`src/rtl/control_fsm_mips.sv`:
```
// Multicycle MIPS-subset control unit.
// The FSM walks each instruction through FETCH, DECODE, EXECUTE and, when
// needed, MEMORY and WRITEBACK. Unsupported encodings park it in ILLEGAL
// until reset. Datapath controls come from the state and the latched
// instruction word. The only exception is the PC strobe in MEMORY, which
// waits for the memory handshake.
module control_fsm_mips #(
    parameter logic [5:0] ALU_ADD = 6'b000000,
    parameter logic [5:0] ALU_SUB = 6'b000001,
    parameter logic [5:0] ALU_AND = 6'b000100,
    parameter logic [5:0] ALU_OR  = 6'b001000,
    parameter logic [5:0] ALU_SLT = 6'b010001
) (
    input  logic        in_clk,
    input  logic        in_reset,
    input  logic [31:0] in_instruction,
    input  logic        in_run,
    input  logic        in_mem_ready,
    output logic        out_r_1_en,
    output logic        out_r_2_en,
    output logic        out_w_en,
    output logic        out_reg_dst,
    output logic        out_alu_src,
    output logic        out_mem_to_reg,
    output logic        out_is_branch,
    output logic        out_is_jump,
    output logic        out_mem_write,
    output logic [5:0]  out_alu_control,
    output logic        out_pc_en,
    output logic [2:0]  out_state,
    output logic        out_illegal,
    output logic [31:0] out_retired
);

    // State encodings are visible on out_state, so they are fixed values.
    localparam logic [2:0] S_FETCH     = 3'd0;
    localparam logic [2:0] S_DECODE    = 3'd1;
    localparam logic [2:0] S_EXECUTE   = 3'd2;
    localparam logic [2:0] S_MEMORY    = 3'd3;
    localparam logic [2:0] S_WRITEBACK = 3'd4;
    localparam logic [2:0] S_ILLEGAL   = 3'd7;

    localparam logic [5:0] OP_RTYPE = 6'b000000;
    localparam logic [5:0] OP_LW    = 6'b100011;
    localparam logic [5:0] OP_SW    = 6'b101011;
    localparam logic [5:0] OP_BEQ   = 6'b000100;
    localparam logic [5:0] OP_ADDI  = 6'b001000;
    localparam logic [5:0] OP_J     = 6'b000010;

    localparam logic [5:0] FN_ADD = 6'b100000;
    localparam logic [5:0] FN_SUB = 6'b100010;
    localparam logic [5:0] FN_AND = 6'b100100;
    localparam logic [5:0] FN_OR  = 6'b100101;
    localparam logic [5:0] FN_SLT = 6'b101010;

    logic [2:0]  state_q, state_d;
    logic [31:0] ir_q, ir_d;
    logic [31:0] retired_q, retired_d;

    logic [5:0]  opcode;
    logic [5:0]  funct;
    logic        funct_ok;
    logic [5:0]  funct_alu;
    logic        is_rtype, is_lw, is_sw, is_beq, is_addi, is_j, is_legal;
    logic        pc_en;

    assign opcode = ir_q[31:26];
    assign funct  = ir_q[5:0];

    // Map the R-type funct field to an ALU code and flag unsupported functs.
    always_comb begin
        funct_ok  = 1'b1;
        funct_alu = ALU_ADD;
        case (funct)
            FN_ADD:  funct_alu = ALU_ADD;
            FN_SUB:  funct_alu = ALU_SUB;
            FN_AND:  funct_alu = ALU_AND;
            FN_OR:   funct_alu = ALU_OR;
            FN_SLT:  funct_alu = ALU_SLT;
            default: funct_ok  = 1'b0;
        endcase
    end

    // An R-type opcode with an unknown funct is treated as unsupported.
    // The class flags are therefore mutually exclusive and all zero for
    // illegal words.
    assign is_rtype = (opcode == OP_RTYPE) && funct_ok;
    assign is_lw    = (opcode == OP_LW);
    assign is_sw    = (opcode == OP_SW);
    assign is_beq   = (opcode == OP_BEQ);
    assign is_addi  = (opcode == OP_ADDI);
    assign is_j     = (opcode == OP_J);
    assign is_legal = is_rtype | is_lw | is_sw | is_beq | is_addi | is_j;

    // State register. Reset is asynchronous, so every output derived from
    // the state drops as soon as in_reset rises.
    always_ff @(posedge in_clk or posedge in_reset) begin
        if (in_reset) begin
            state_q <= S_FETCH;
        end else begin
            state_q <= state_d;
        end
    end

    // Instruction register and retired-instruction counter.
    always_ff @(posedge in_clk or posedge in_reset) begin
        if (in_reset) begin
            ir_q      <= 32'd0;
            retired_q <= 32'd0;
        end else begin
            ir_q      <= ir_d;
            retired_q <= retired_d;
        end
    end

    // Capture the instruction only when leaving FETCH. Count each PC
    // advance, and let the counter wrap naturally at 2^32.
    always_comb begin
        ir_d      = ir_q;
        retired_d = retired_q;
        if ((state_q == S_FETCH) && in_run) begin
            ir_d = in_instruction;
        end
        if (pc_en) begin
            retired_d = retired_q + 32'd1;
        end
    end

    // Next-state logic.
    always_comb begin
        state_d = state_q;
        case (state_q)
            S_FETCH: begin
                if (in_run) begin
                    state_d = S_DECODE;
                end
            end
            S_DECODE: begin
                state_d = is_legal ? S_EXECUTE : S_ILLEGAL;
            end
            S_EXECUTE: begin
                if (is_lw || is_sw) begin
                    state_d = S_MEMORY;
                end else if (is_rtype || is_addi) begin
                    state_d = S_WRITEBACK;
                end else begin
                    state_d = S_FETCH;
                end
            end
            S_MEMORY: begin
                if (in_mem_ready) begin
                    state_d = is_lw ? S_WRITEBACK : S_FETCH;
                end
            end
            S_WRITEBACK: begin
                state_d = S_FETCH;
            end
            S_ILLEGAL: begin
                state_d = S_ILLEGAL;
            end
            // Encodings 5 and 6 are unreachable; recover to FETCH.
            default: begin
                state_d = S_FETCH;
            end
        endcase
    end

    // Output decode. The per-instruction selects are held from DECODE to
    // the end of the instruction. Strobes fire only in their own state.
    always_comb begin
        out_r_1_en      = 1'b0;
        out_r_2_en      = 1'b0;
        out_w_en        = 1'b0;
        out_reg_dst     = 1'b0;
        out_alu_src     = 1'b0;
        out_mem_to_reg  = 1'b0;
        out_is_branch   = 1'b0;
        out_is_jump     = 1'b0;
        out_mem_write   = 1'b0;
        out_alu_control = ALU_ADD;
        out_illegal     = 1'b0;
        pc_en           = 1'b0;
        case (state_q)
            S_DECODE, S_EXECUTE, S_MEMORY, S_WRITEBACK: begin
                if (is_legal) begin
                    out_r_1_en     = ~is_j;
                    out_r_2_en     = is_rtype | is_sw | is_beq;
                    out_reg_dst    = is_rtype;
                    out_alu_src    = is_lw | is_sw | is_addi;
                    out_mem_to_reg = is_lw;
                    if (is_rtype) begin
                        out_alu_control = funct_alu;
                    end else if (is_beq) begin
                        out_alu_control = ALU_SUB;
                    end
                end
                if (state_q == S_EXECUTE) begin
                    out_is_branch = is_beq;
                    out_is_jump   = is_j;
                    pc_en         = is_beq | is_j;
                end
                if (state_q == S_MEMORY) begin
                    out_mem_write = is_sw;
                    pc_en         = is_sw & in_mem_ready;
                end
                if (state_q == S_WRITEBACK) begin
                    out_w_en = 1'b1;
                    pc_en    = 1'b1;
                end
            end
            S_ILLEGAL: begin
                out_illegal = 1'b1;
            end
            default: begin
            end
        endcase
    end

    assign out_pc_en   = pc_en;
    assign out_state   = state_q;
    assign out_retired = retired_q;

endmodule

```
`config.mk`:
```
export PLATFORM = ihp-sg13g2
export DESIGN_NAME = control_fsm_mips
export DESIGN_NICKNAME = d
export VERILOG_FILES = /design/src/rtl/control_fsm_mips.sv
export SDC_FILE = /design/constraint.sdc
export NUM_CORES = 1
export LEC_CHECK = 0
export BUFFER_PORTS_ARGS = -buffer_cell sg13g2_buf_2
export CELL_PAD_IN_SITES_DETAIL_PLACEMENT = 0
export CELL_PAD_IN_SITES_GLOBAL_PLACEMENT = 1
export CORE_MARGIN = 18
export CORE_UTILIZATION = 40
export DETAILED_ROUTE_END_ITERATION = 8
export PLACE_DENSITY = 0.86
export SLEW_MARGIN = 15
export SYNTH_ARGS = -nofsm -noshare
export SYNTH_HDL_FRONTEND = slang
export SYNTH_SLANG_ARGS = --single-unit
```
`constraint.sdc`:
```
create_clock -name in_clk -period 1.8 [get_ports in_clk]
set_clock_uncertainty 0.1 [all_clocks]
set_input_delay 0.09 -clock in_clk [delete_from_list [all_inputs] [get_ports in_clk]]
set_output_delay 0.09 -clock in_clk [all_outputs]
set_load 0.01 [all_outputs]
```
==> summary.txt, run 1 <==
STA
  – Shortest period the worst path allows: 1.62 ns
  – Final worst slack: 0.177 ns
  – Setup TNS: 0 ns
  – Final setup vio count: 0
  – Unrepaired setup endpoints after global routing: no
  – Post-route clock period utilization: 90.2%
  – Max Fclk: about 0.6 GHz
  – Final Hold Fails: 0
  – Max-fanout violation count: 0
  – Slew @ Worst Pin: about 0.32 ns
  – Max-slew violations: 0
  – Slew HR: approximately 87%

Logic synthesis
  – Multiplexer share of the synthesized area: 4.78%
  – Post-Syn Area: 4550 sq um
  – Largest family of logic cells by synthesized area: simple AND/OR/NAND/NOR gates
  – Simple-Gate Fraction of Synth Area: 24.4%
  – Seq/Total Area, Yosys: 50.6%
  – Netlist cell types: 30
  – Seq cells post-synth: 47
  – Syn Area/Cell: 18.3 sq um
  – Post-synthesis compound-gate area fraction: ~3.5%
  – Cell count after synthesis: 248
  – Fraction of synthesized cell area in xor and xnor cells: 11.2%
  – Yosys warning count: 1

Power
  – Maximum vdd drop: 0.00694 V
  – Seq pwr share: 62.3%
  – Combinational fraction of design power: between 20% and 30%
  – Clock network power share: between 10% and 20%
  – Net Sw Frac: approximately a quarter
  – Switch Pwr: 0.722 mW
  – Leak Pwr: between 300 and 400 nW
  – Internal power: 2.25 mW
  – Tot Pwr: between 2 and 3 mW
  – P per Cell Area: 532 nW/um^2

Detailed routing
  – ANT nets after route: 0
  – DR DRC count: 0
  – Avg WL per Cell: 22.8 um
  – Final WL: 8080 um
  – Drt first pass iters: 4
  – DR iter-0 viols: 90
  – Vias per inst: 5.60
  – Vias: 1983

GRT
  – Initial antenna violation count: 0
  – Vias in the first global route: 2065
  – GRT overflow: 0
  – First-pass GRT wire length: 12700 um
  – GRT Util Overall: 5.57%
  – Largest net degree at the start of global routing: 9

Placed design
  – I/O Buffers: 65
  – HPWL after DPL: 6400 um
  – Placed cell count: ~330
  – Placement Setup Slack: 0.226 ns
  – Routability congestion estimate: 0.496

Setup path
  – Worst Path Required: 1.61 ns
  – Worst Setup Start Kind: register
  – Worst EP arrival: around 1.4 ns
  – Worst Setup End Kind: output port
  – Setup CP Type: reg2out
  – CP max FO: 8

Final layout
  – Layout Cells excl Fill: 354
  – Layout Nets: slightly below 400
  – Multi-input gate area: 2000 sq um
  – Syn-to-layout area delta: 22.5%
  – FILL cells: 620
  – # diodes: 0
  – Sequential cell area: between 2000 and 2500 sq um
  – Share of cells above drive strength 1: 25.4%

Die
  – Initial core utilization: a little over two fifths
  – DIE AREA: 20400 sq um
  – Die W: ~140 um
  – I/O pins: between 80 and 90
  – Die height: 143 um
  – Row cnt: 27
  – Core area: 10800 sq um
  – Tapcell count: 0

Run status
  – Status: finished clean

Clock tree
  – CTS clock-pin slew for the worst setup and hold paths: 0.05 ns
  – Later-pin clock latency in the skew report: about 0.23 ns
  – Clk sinks: 47
  – Clk buf depth: 2
  – Clk root buf: buf_4
  – H-tree levels: 3
  – Total CTS buffers: 9
  – CTS tree: built

Run
  – Max-cap violations: 0

Worst hold path
  – Min-Delay Path Class: in2reg
## worst max-delay path: stages, from the launching register on
cell,delay (ns)
dfrbpq_1,0.25
nand2b_2,0.17
nor4_2,0.17
a221oi_1,0.11
buf_2,0.11
buf_8,0.08
buf_2,0.10
buf_1,0.10
inv_1,0.03
buf_2,0.08
## routing by layer
layer	routed length, um	track usage [%]	up-vias
Metal5	0	0	-
Metal4	94	0	0
Metal3	3660	9.28	10
Metal2	4330	13.5	881
Metal1	-	-	1092
## flip-flops by register name, summed over array words and instances (netlist names)
register,count
ir_q,12
out_retired,32
out_state,3
## cells in the mapped netlist, drive strengths merged
library cell | instances | area [sq um]
o21ai | 4 | 36.3
or2 | 3 | 27.2
a221oi | 1 | 14.5
nand3b | 4 | 50.8
nand4 | 8 | 87.1
and2 | 4 | 36.3
a21o | 1 | 12.7
xor2 | 23 | 334
nand3 | 8 | 72.6
nand2 | 16 | 116
nor2 | 10 | 72.6
xnor2 | 12 | 174
or3 | 1 | 12.7
inv | 18 | 98.0
buf | 12 | 145
nor4 | 18 | 305
tielo | 1 | 7.26
a21oi | 6 | 54.4
nand2b | 10 | 96.2
a22oi | 4 | 43.4
nor2b | 6 | 54.4
dfrbpq | 47 | 2300
mux2 | 12 | 218
nor3 | 19 | 180
## metrics by stage
stage / area, sq um / hold WS [ns] / utilization, %
2_1_floorplan: 4560 / 0.121 / -
3_3_place_gp: 5230 / 0.165 / 48.3
3_5_place_dp: 5230 / 0.167 / 48.3
4_1_cts: 5560 / 0.000392 / 51.4
5_1_grt: 5570 / 0.00895 / 51.5
6_report: 5570 / 0.0121 / 51.5
## path summary, 6_finish.rpt
path | start | endpoint | slack (ns) | depth (start not counted)
min | in_mem_ready | out_state[2]$_DFFE_PP0P_ | 0.01 | 3
min in group asynchronous | in_reset | ir_q[5]$_DFFE_PP0P_ | 0.06 | 2
min reg2reg | out_retired[31]$_DFFE_PP0P_ | out_retired[31]$_DFFE_PP0P_ | 0.18 | 1
max in group asynchronous | in_reset | out_retired[23]$_DFFE_PP0P_ | 1.05 | 4
max reg2reg | ir_q[28]$_DFFE_PP0P_ | out_retired[27]$_DFFE_PP0P_ | 0.21 | 8
max | ir_q[28]$_DFFE_PP0P_ | out_pc_en | 0.18 | 9
## placed cells by master (no fill, tap or decap)
cell type,Yosys,layout
nand3_1,8,8
a22oi_1,4,4
buf_2,2,67
dfrbpq_2,0,1
buf_1,5,27
xor2_1,23,23
xnor2_1,12,12
nand4_1,8,8
dlygate4sd3_1,0,12
a21oi_1,6,6
buf_8,2,1
dfrbpq_1,47,46
nor4_1,8,8
nand2_1,16,16
nor3_1,18,18
a21o_1,1,1
or3_1,1,1
nor4_2,10,10
or2_1,3,3
and2_1,4,4
nand2b_2,1,1
nand3b_1,4,4
nor3_2,1,1
nor2b_1,6,6
o21ai_1,4,4
inv_1,18,19
mux2_1,12,12
nor2_1,10,10
a221oi_1,1,1
tielo,1,2
nand2b_1,9,9
buf_4,3,9
## logic make-up (layout without fill, tap and decap cells)
family                    Yosys count  in the layout
buffers and inverters              30            135
AOI/OAI and AO/OA                  16             16
other                               1              2
xor gates and xnor gates           35             35
DFF                                47             47
muxes                              12             12
and+or+nand+nor                   107            107
## power groups by stage
| stage | sequential, mW | combinational (mW) | clock [mW] |
|---|---|---|---|
| floorplan | 1.83 | 0.524 | 0 |
| global placement | 1.86 | 0.684 | 0 |
| detailed placement | 1.87 | 0.697 | 0 |
| CTS | 1.85 | 0.718 | 0.423 |
| global route | 1.88 | 0.789 | 0.467 |
| finish | 1.85 | 0.715 | 0.403 |
## repair_timing
item / in CTS / in global routing
endpoints found under the hold margin: 12 / 0
hold buffers: 12 / 0
endpoints found under the setup margin: 0 / 1
setup buffers: 0 / 1
gates resized for setup: 0 / 2
## layout make-up
cell class / instances / share of cell area [%]
repair buffers: 107 / 18.4
clock inverters: 1 / 0.0977
flip-flops and latches: 47 / 41.3
clock buffers: 9 / 2.34
tie cells: 2 / 0.260
multi-input cells: 170 / 35.8
inverters: 18 / 1.76
Note: power is estimated with default switching activity, not from simulation.
==> run 2: changes to the inputs <==
--- a/config.mk
+++ b/config.mk
@@ -6,12 +6,11 @@
 export NUM_CORES = 1
 export LEC_CHECK = 0
 export BUFFER_PORTS_ARGS = -buffer_cell sg13g2_buf_2
-export CELL_PAD_IN_SITES_DETAIL_PLACEMENT = 0
-export CELL_PAD_IN_SITES_GLOBAL_PLACEMENT = 1
 export CORE_MARGIN = 18
 export CORE_UTILIZATION = 40
 export DETAILED_ROUTE_END_ITERATION = 8
-export PLACE_DENSITY = 0.86
+export GPL_TIMING_DRIVEN = 0
+export PLACE_DENSITY = 0.71
 export SLEW_MARGIN = 15
 export SYNTH_ARGS = -nofsm -noshare
 export SYNTH_HDL_FRONTEND = slang
==> constraint.sdc (replaced) <==
create_clock -name in_clk -period 2 [get_ports in_clk]
set_clock_uncertainty 0.1 [all_clocks]
set_input_delay 0.1 -clock in_clk [delete_from_list [all_inputs] [get_ports in_clk]]
set_output_delay 0.1 -clock in_clk [all_outputs]
set_load 0.01 [all_outputs]
==> summary.txt, run 2 (synthesized netlist as in run 1, its figures left out) <==
STA
  – Max-fanout violation count: 0 (unchanged)
  – Max-slew violations: 0 (unchanged)
  – Slew HR: 86.2% (-0.99 points)
  – Setup TNS: 0 ns (unchanged)
  – Final Hold Fails: 0 (unchanged)
  – Final worst slack: 0.199 ns (+0.0225 ns)
  – Final setup vio count: 0 (unchanged)
  – Unrepaired setup endpoints after global routing: no
  – Post-route clock period utilization: roughly nine tenths
  – Max Fclk: 0.555 GHz
  – Slew @ Worst Pin: 0.347 ns (+0.0248 ns)
  – Shortest period the worst path allows: 1.80 ns

Die
  – Tapcell count: 0 (unchanged)
  – Initial core utilization: 42.0% (unchanged)
  – Die W: 143 um (unchanged)
  – Row cnt: 27 (unchanged)
  – Core area: 10800 sq um (unchanged)
  – I/O pins: 88 (unchanged)
  – Die height: 143 um (unchanged)
  – DIE AREA: 20400 sq um (unchanged)

Detailed routing
  – DR WL Metal3: 3770 um (+3.2%)
  – Final WL: 8740 um (+8.1%)
  – ANT nets after route: 0 (unchanged)
  – Vias: 1970 (-0.66%)
  – DR DRC count: 0 (unchanged)
  – Metal4 wire len: 91 um (-3.2%)
  – DR iter-0 viols: 123 (+37%)
  – Wire length on Metal2: 4870 um (+12%)
  – Avg WL per Cell: 24.8 um (+8.4%)
  – Drt first pass iters: 4 (unchanged)
  – Vias per inst: 5.58 (-0.37%)

Clock tree
  – Total CTS buffers: 9 (unchanged)
  – Later-pin clock latency in the skew report: 0.23 ns (about the same)
  – Post-cts sizing count: 0 (unchanged)
  – H-tree levels: 3 (unchanged)
  – Clk buf depth: 2 (unchanged)
  – CTS tree: built
  – Clk root buf: buf_4
  – CTS clock-pin slew for the worst setup and hold paths: 0.05 ns (about the same)
  – Clk sinks: 47 (unchanged)

Placed design
  – I/O Buffers: 65 (unchanged)
  – Post-DP Area: 5270 sq um (+0.76%)
  – Routability congestion estimate: 0.484 (-2.6%)
  – HPWL after DPL: 6950 um (+8.7%)
  – Placement Setup Slack: 0.217 ns (-0.00896 ns)
  – Placed cell count: 331 (unchanged)

Power
  – Maximum vdd drop: 0.00562 V (-19%)
  – Leak Pwr: 356 nW (-0.82%)
  – P per Cell Area: 483 nW/um^2 (-9.4%)
  – Tot Pwr: 2.70 mW (-8.9%)

Final layout
  – Layout Cells excl Fill: 353 (-0.28%)
  – Layout Nets: 390 (-0.26%)
  – # diodes: 0 (unchanged)
  – Fin area: 5600 sq um (+0.52%)
  – Syn-to-layout area delta: 23.1%
  – Max FFs per register: 32 (unchanged)
  – Most frequent cells in the layout: buf_2, dfrbpq_1, xor2_1
  – Commonest non-fill, non-tap cell in the layout: buf_2
  – Share of cells above drive strength 1: 26.3% (+0.92 points)

Worst hold path
  – Worst Hold End: out_state[2]$_DFFE_PP0P_
  – Cells on Worst Hold Path: 3 (unchanged)
  – Min-Delay Path Class: in2reg
  – HP Start: in_mem_ready

Setup path
  – Worst Path Required: 1.80 ns (+0.19 ns)
  – Crit path from: ir_q[29]$_DFFE_PP0P_
  – Reg2Reg Launch Point: out_state[0]$_DFFE_PP0P_
  – Worst Setup Start Kind: register
  – Setup CP Type: reg2out
  – R2R Path End: out_retired[16]$_DFFE_PP0P_
  – Worst Setup End Kind: output port
  – CP max FO: 8 (unchanged)
  – Cells on worst reg2reg path: 9 (+1)
  – Worst EP arrival: 1.60 ns (+0.17 ns)
  – Worst R2R Setup Slack: 0.22 ns (about the same)

GRT
  – Initial antenna violation count: 0 (unchanged)
  – Gr busiest metal: Metal2
  – Metal2 usage: 15.2% (+1.7 points)
  – Largest net degree at the start of global routing: 9 (unchanged)
  – GRT Util Overall: 6.06% (+0.49 points)
  – Routing usage on Metal4: 0% (unchanged)
  – First-pass GRT wire length: 13700 um (+7.9%)
  – Vias in the first global route: 2118 (+2.6%)
  – Grt Metal3 use: 9.67% (+0.39 points)
  – GRT overflow: 0 (unchanged)

Run status
  – Status: finished clean

Run
  – Max-cap violations: 0 (unchanged)
-- run 2: changes by cell type in the layout (fill, tap and decap cells not counted), sizes merged --
| cell | previous run | this run |
|---|---|---|
| buf | 104 | 103 |
-- run 2: area by class of cell --
| type | instances | area (sq um) |
|---|---|---|
| plain buffers | 12 | 145 |
| clock buffers | 9 | 131 |
| clock inverters | 1 | 5.44 |
| fillers | 622 | 5220 |
| inverters | 18 | 98.0 |
| multi-input cells | 170 | 2000 |
| flip-flops and latches | 47 | 2300 |
| tie cells | 2 | 14.5 |
| repair buffers | 94 | 909 |
-- run 2: how the worst max path moves through the flow --
| stage | endpoint | slack, ns | depth (start not counted) |
|---|---|---|---|
| finish | out_alu_control[4] | 0.20 | 5 |
| global placement | out_retired[27]$_DFFE_PP0P_ | 0.39 | 2 |
| global route | out_retired[16]$_DFFE_PP0P_ | 0.06 | 9 |
| detailed placement | out_retired[16]$_DFFE_PP0P_ | 0.22 | 9 |
| CTS | out_retired[16]$_DFFE_PP0P_ | 0.21 | 9 |
| floorplan | out_retired[27]$_DFFE_PP0P_ | 0.64 | 6 |
-- run 2: critical path: stages, from the launching register on --
cell	delay (ns)
dfrbpq_1	0.25
nor4_2	0.24
nand4_1	0.34
or2_1	0.22
nor4_1	0.17
buf_2	0.14
-- run 2: through the flow --
stage / hold WS, ns / utilization (%)
floorplan: 0.131 / -
global placement: 0.166 / 47.5
detailed placement: 0.169 / 48.7
CTS: 0.00474 / 51.8
global route: 0.0280 / 51.8
finish: 0.0300 / 51.8
-- run 2: where the power goes --
group / total (mW) / switching, mW / internal [mW]
clock: 0.365 / 0.198 / 0.167
sequential: 1.65 / 0.139 / 1.51
combinational: 0.691 / 0.331 / 0.360
total: 2.70 / 0.667 / 2.04
-- run 2: layer usage --
| layer | part of all wire, % | up-vias |
|---|---|---|
| Metal5 | 0 | - |
| Metal4 | 1.0 | 0 |
| Metal3 | 43 | 17 |
| Metal2 | 56 | 858 |
| Metal1 | - | 1095 |
-- run 2: what timing repair did --
action,4_1_cts,5_1_grt
setup buffers,0,0
endpoints found under the hold margin,12,0
hold buffers,12,0
setup endpoints to repair,0,0
==> run 3: changes to the inputs <==
--- a/config.mk
+++ b/config.mk
@@ -5,12 +5,13 @@
 export SDC_FILE = /design/constraint.sdc
 export NUM_CORES = 1
 export LEC_CHECK = 0
+export ABC_AREA = 1
 export BUFFER_PORTS_ARGS = -buffer_cell sg13g2_buf_2
 export CORE_MARGIN = 18
 export CORE_UTILIZATION = 40
 export DETAILED_ROUTE_END_ITERATION = 8
 export GPL_TIMING_DRIVEN = 0
-export PLACE_DENSITY = 0.71
+export PLACE_DENSITY = 0.72
 export SLEW_MARGIN = 15
 export SYNTH_ARGS = -nofsm -noshare
 export SYNTH_HDL_FRONTEND = slang
==> summary.txt, run 3 <==
GRT
  – Gr busiest metal: Metal2
  – Routing usage on Metal4: 0% (unchanged)
  – GRT overflow: 0 (unchanged)
  – Vias in the first global route: 2099 (-0.90%)
  – GRT Util Overall: 6.10% (+0.038 points)
  – First-pass GRT wire length: 13600 um (-0.95%)
  – Grt Metal3 use: 9.09% (-0.57 points)
  – Initial antenna violation count: 0 (unchanged)
  – Largest net degree at the start of global routing: 9 (unchanged)
  – Metal2 usage: 16.2% (+0.97 points)

Detailed routing
  – Vias: 2018 (+2.4%)
  – Avg WL per Cell: 22.2 um (-10%)
  – DR iter-0 viols: 78 (-37%)
  – Drt first pass iters: 4 (unchanged)
  – ANT nets after route: 0 (unchanged)
  – Final WL: 8490 um (-2.8%)
  – Vias per inst: 5.28 (-5.3%)
  – DR DRC count: 0 (unchanged)

Setup path
  – Most frequent CP cell: nor2_1
  – Worst R2R Setup Slack: 0.43 ns (+0.21 ns)
  – Worst Setup End Kind: output port
  – CP max-delay cell: nor4_1
  – Cells along the critical path: nor4_1, o21ai_1, nand2_1, nand3b_1, nor2_1, nand3_1, nor2_1, buf_2
  – Crit path max-delay family: simple AND/OR/NAND/NOR gates
  – Worst EP arrival: 1.42 ns (-0.18 ns)
  – Worst Setup Start Kind: register
  – CP bufs+invs: 1 (unchanged)
  – CP max FO: 4 (-4)
  – Slowest cell delay on critical path: 0.22 ns (-0.12 ns)
  – Setup CP Type: reg2out
  – Worst Path Required: 1.80 ns (about the same)

Logic synthesis
  – Top post-synthesis cells by count: dfrbpq_1, nand2_1, nor2_1
  – Syn Area/Cell: 15.6 sq um (-15%)
  – Yosys top cell by area: dfrbpq_1
  – Post-Syn Area: 4400 sq um (-3.3%)
  – Netlist cell types: 27 (-10%)
  – Cell count after synthesis: 282 (+14%)
  – Seq cells post-synth: 47 (unchanged)
  – Main synth FF type: dfrbpq_1
  – Ranking of synthesized cells by area: dfrbpq_1, nand2_1, nor2_1
  – Synth top area share: 52.3% (+1.7 points)
  – Seq/Total Area, Yosys: 52.3% (+1.7 points)
  – Most common cell in the netlist: dfrbpq_1
  – Yosys warning count: 1 (unchanged)

Final layout
  – Commonest non-fill, non-tap cell in the layout: buf_2
  – Syn-to-layout area delta: 23.3%
  – Share of cells above drive strength 1: 24.1% (-2.3 points)
  – Layout Nets: 419 (+7.4%)
  – # diodes: 0 (unchanged)
  – Core Util, Final: 50.8% (-0.94 points)
  – Max FFs per register: 32 (unchanged)
  – Most frequent cells in the layout: buf_2, dfrbpq_1, nand2_1
  – Fin area: 5430 sq um (-3.1%)

Clock tree
  – Later-pin clock latency in the skew report: 0.23 ns (about the same)
  – Clk buf depth: 2 (unchanged)
  – Clk sinks: 47 (unchanged)
  – CTS tree: built
  – Cts hold-fix bufs: 13 (+1)
  – H-tree levels: 3 (unchanged)
  – Post-CTS Setup Bufs: 0 (unchanged)
  – CTS clock-pin slew for the worst setup and hold paths: 0.04 ns (about the same)
  – Clk root buf: buf_4
  – Total CTS buffers: 9 (unchanged)
  – Post-cts sizing count: 0 (unchanged)

STA
  – Post-route clock period utilization: 81.2% (-8.8 points)
  – Final Hold Fails: 0 (unchanged)
  – Setup TNS: 0 ns (unchanged)
  – Unrepaired setup endpoints after global routing: no
  – Final worst slack: 0.375 ns (+0.176 ns)
  – Max-fanout violation count: 0 (unchanged)
  – Max-slew violations: 0 (unchanged)
  – Slew @ Worst Pin: 0.254 ns (-0.0933 ns)
  – Max Fclk: 0.615 GHz (+11%)
  – Final setup vio count: 0 (unchanged)
  – Shortest period the worst path allows: 1.62 ns (-0.176 ns)
  – Slew HR: 89.9% (+3.7 points)

Power
  – Leak Pwr: 355 nW (-0.15%)
  – Net Sw Frac: 23.6% (-1.1 points)
  – Maximum vdd drop: 0.00655 V (+17%)
  – Clock network power share: 14.7% (+1.2 points)
  – Seq pwr share: 64.6% (+3.6 points)
  – Combinational fraction of design power: 20.8% (-4.7 points)
  – Switch Pwr: 0.585 mW (-12%)
  – Internal power: 1.89 mW (-7.1%)
  – P per Cell Area: 457 nW/um^2 (-5.4%)

Worst hold path
  – Min-Delay Path Class: in2reg

Die
  – Core area: 10700 sq um (-1.4%)
  – DIE AREA: 19900 sq um (-2.5%)
  – I/O pins: 88 (unchanged)
  – Die height: 141 um (-1.2%)
  – Tapcell count: 0 (unchanged)
  – Row cnt: 27 (unchanged)
  – Die W: 141 um (-1.2%)
  – Initial core utilization: 41.2% (-0.81 points)

Placed design
  – Routability congestion estimate: 0.483 (-0.17%)
  – Placement Setup Slack: 0.407 ns (+0.190 ns)
  – HPWL after DPL: 6800 um (-2.2%)
  – I/O Buffers: 65 (unchanged)
  – Post-DP Area: 5080 sq um (-3.6%)

Run
  – Max-cap violations: 0 (unchanged)

Run status
  – Status: finished clean
-- run 3: cell types whose count changed in the layout (fill, tap and decap cells not counted), moves of 6 or more --
cell and delta:
nand2_1 +27, nor2_1 +26, inv_1 +17, xor2_1 -17, nand3_1 +10, nor4_2 -10
a21oi_1 +9, buf_1 -7, mux2_1 -7, nand2b_1 -7, nor4_1 -6, xnor2_1 +6
-- run 3: tightest hold or removal path, cell delays in order --
cell	delay [ns]
buf_2	0.06
nor3_1	0.05
inv_1	0.05
nand3_1	0.08
-- run 3: path summary, 6_finish.rpt --
check / start / to / cells after the start
worst max-delay path: ir_q[4]$_DFFE_PP0P_ / out_alu_control[4] / 8
worst min-delay path: in_mem_ready / out_state[1]$_DFFE_PP0P_ / 4
worst max register to register: ir_q[27]$_DFFE_PP0P_ / out_retired[3]$_DFFE_PP0P_ / 8
worst min register to register: out_retired[3]$_DFFE_PP0P_ / out_retired[3]$_DFFE_PP0P_ / 1
max in group asynchronous: in_reset / ir_q[3]$_DFFE_PP0P_ / 5
min in group asynchronous: in_reset / out_state[2]$_DFFE_PP0P_ / 3
-- run 3: routing by layer --
layer,wire (um),share of wire [%]
Metal3,3450,41
Metal4,84,0.99
Metal2,4950,58
Metal5,0,0
-- run 3: layout make-up --
type / instances / area (sq um)
Buffer: 5 / 38.1
Inverter: 38 / 216
Timing Repair Buffer: 89 / 882
Fill cell: 630 / 5250
Tie cell: 2 / 14.5
Multi-Input combinational cell: 191 / 1840
Clock inverter: 1 / 5.44
Sequential cell: 47 / 2300
Clock buffer: 9 / 131
-- run 3: kinds of logic (layout without fill, tap and decap cells) --
kind of cell	after synthesis	count (layout)	synth area share, %
AOI/OAI and AO/OA	19	19	3.92
xor gates and xnor gates	24	24	7.91
buffers and inverters	43	142	5.77
DFF	47	47	52.3
muxes	5	5	2.06
other	1	2	0.165
and+or+nand+nor	143	143	27.9
-- run 3: power by group through the flow --
| stage | Combinational (mW) | Clock (mW) | Sequential, mW |
|---|---|---|---|
| 4_1_cts | 0.518 | 0.379 | 1.60 |
| 2_1_floorplan | 0.323 | 0 | 1.61 |
| 3_3_place_gp | 0.475 | 0 | 1.62 |
| 5_1_grt | 0.584 | 0.407 | 1.62 |
| 6_report | 0.514 | 0.363 | 1.60 |
| 3_5_place_dp | 0.501 | 0 | 1.62 |
-- run 3: metrics by stage --
stage / hold WS (ns) / power, mW / instances
finish: 0.0539 / 2.48 / 382
global route: 0.0572 / 2.61 / 382
CTS: 0.0437 / 2.50 / 382
detailed placement: 0.179 / 2.12 / 359
global placement: 0.177 / 2.09 / 348
floorplan: 0.114 / 1.93 / 283
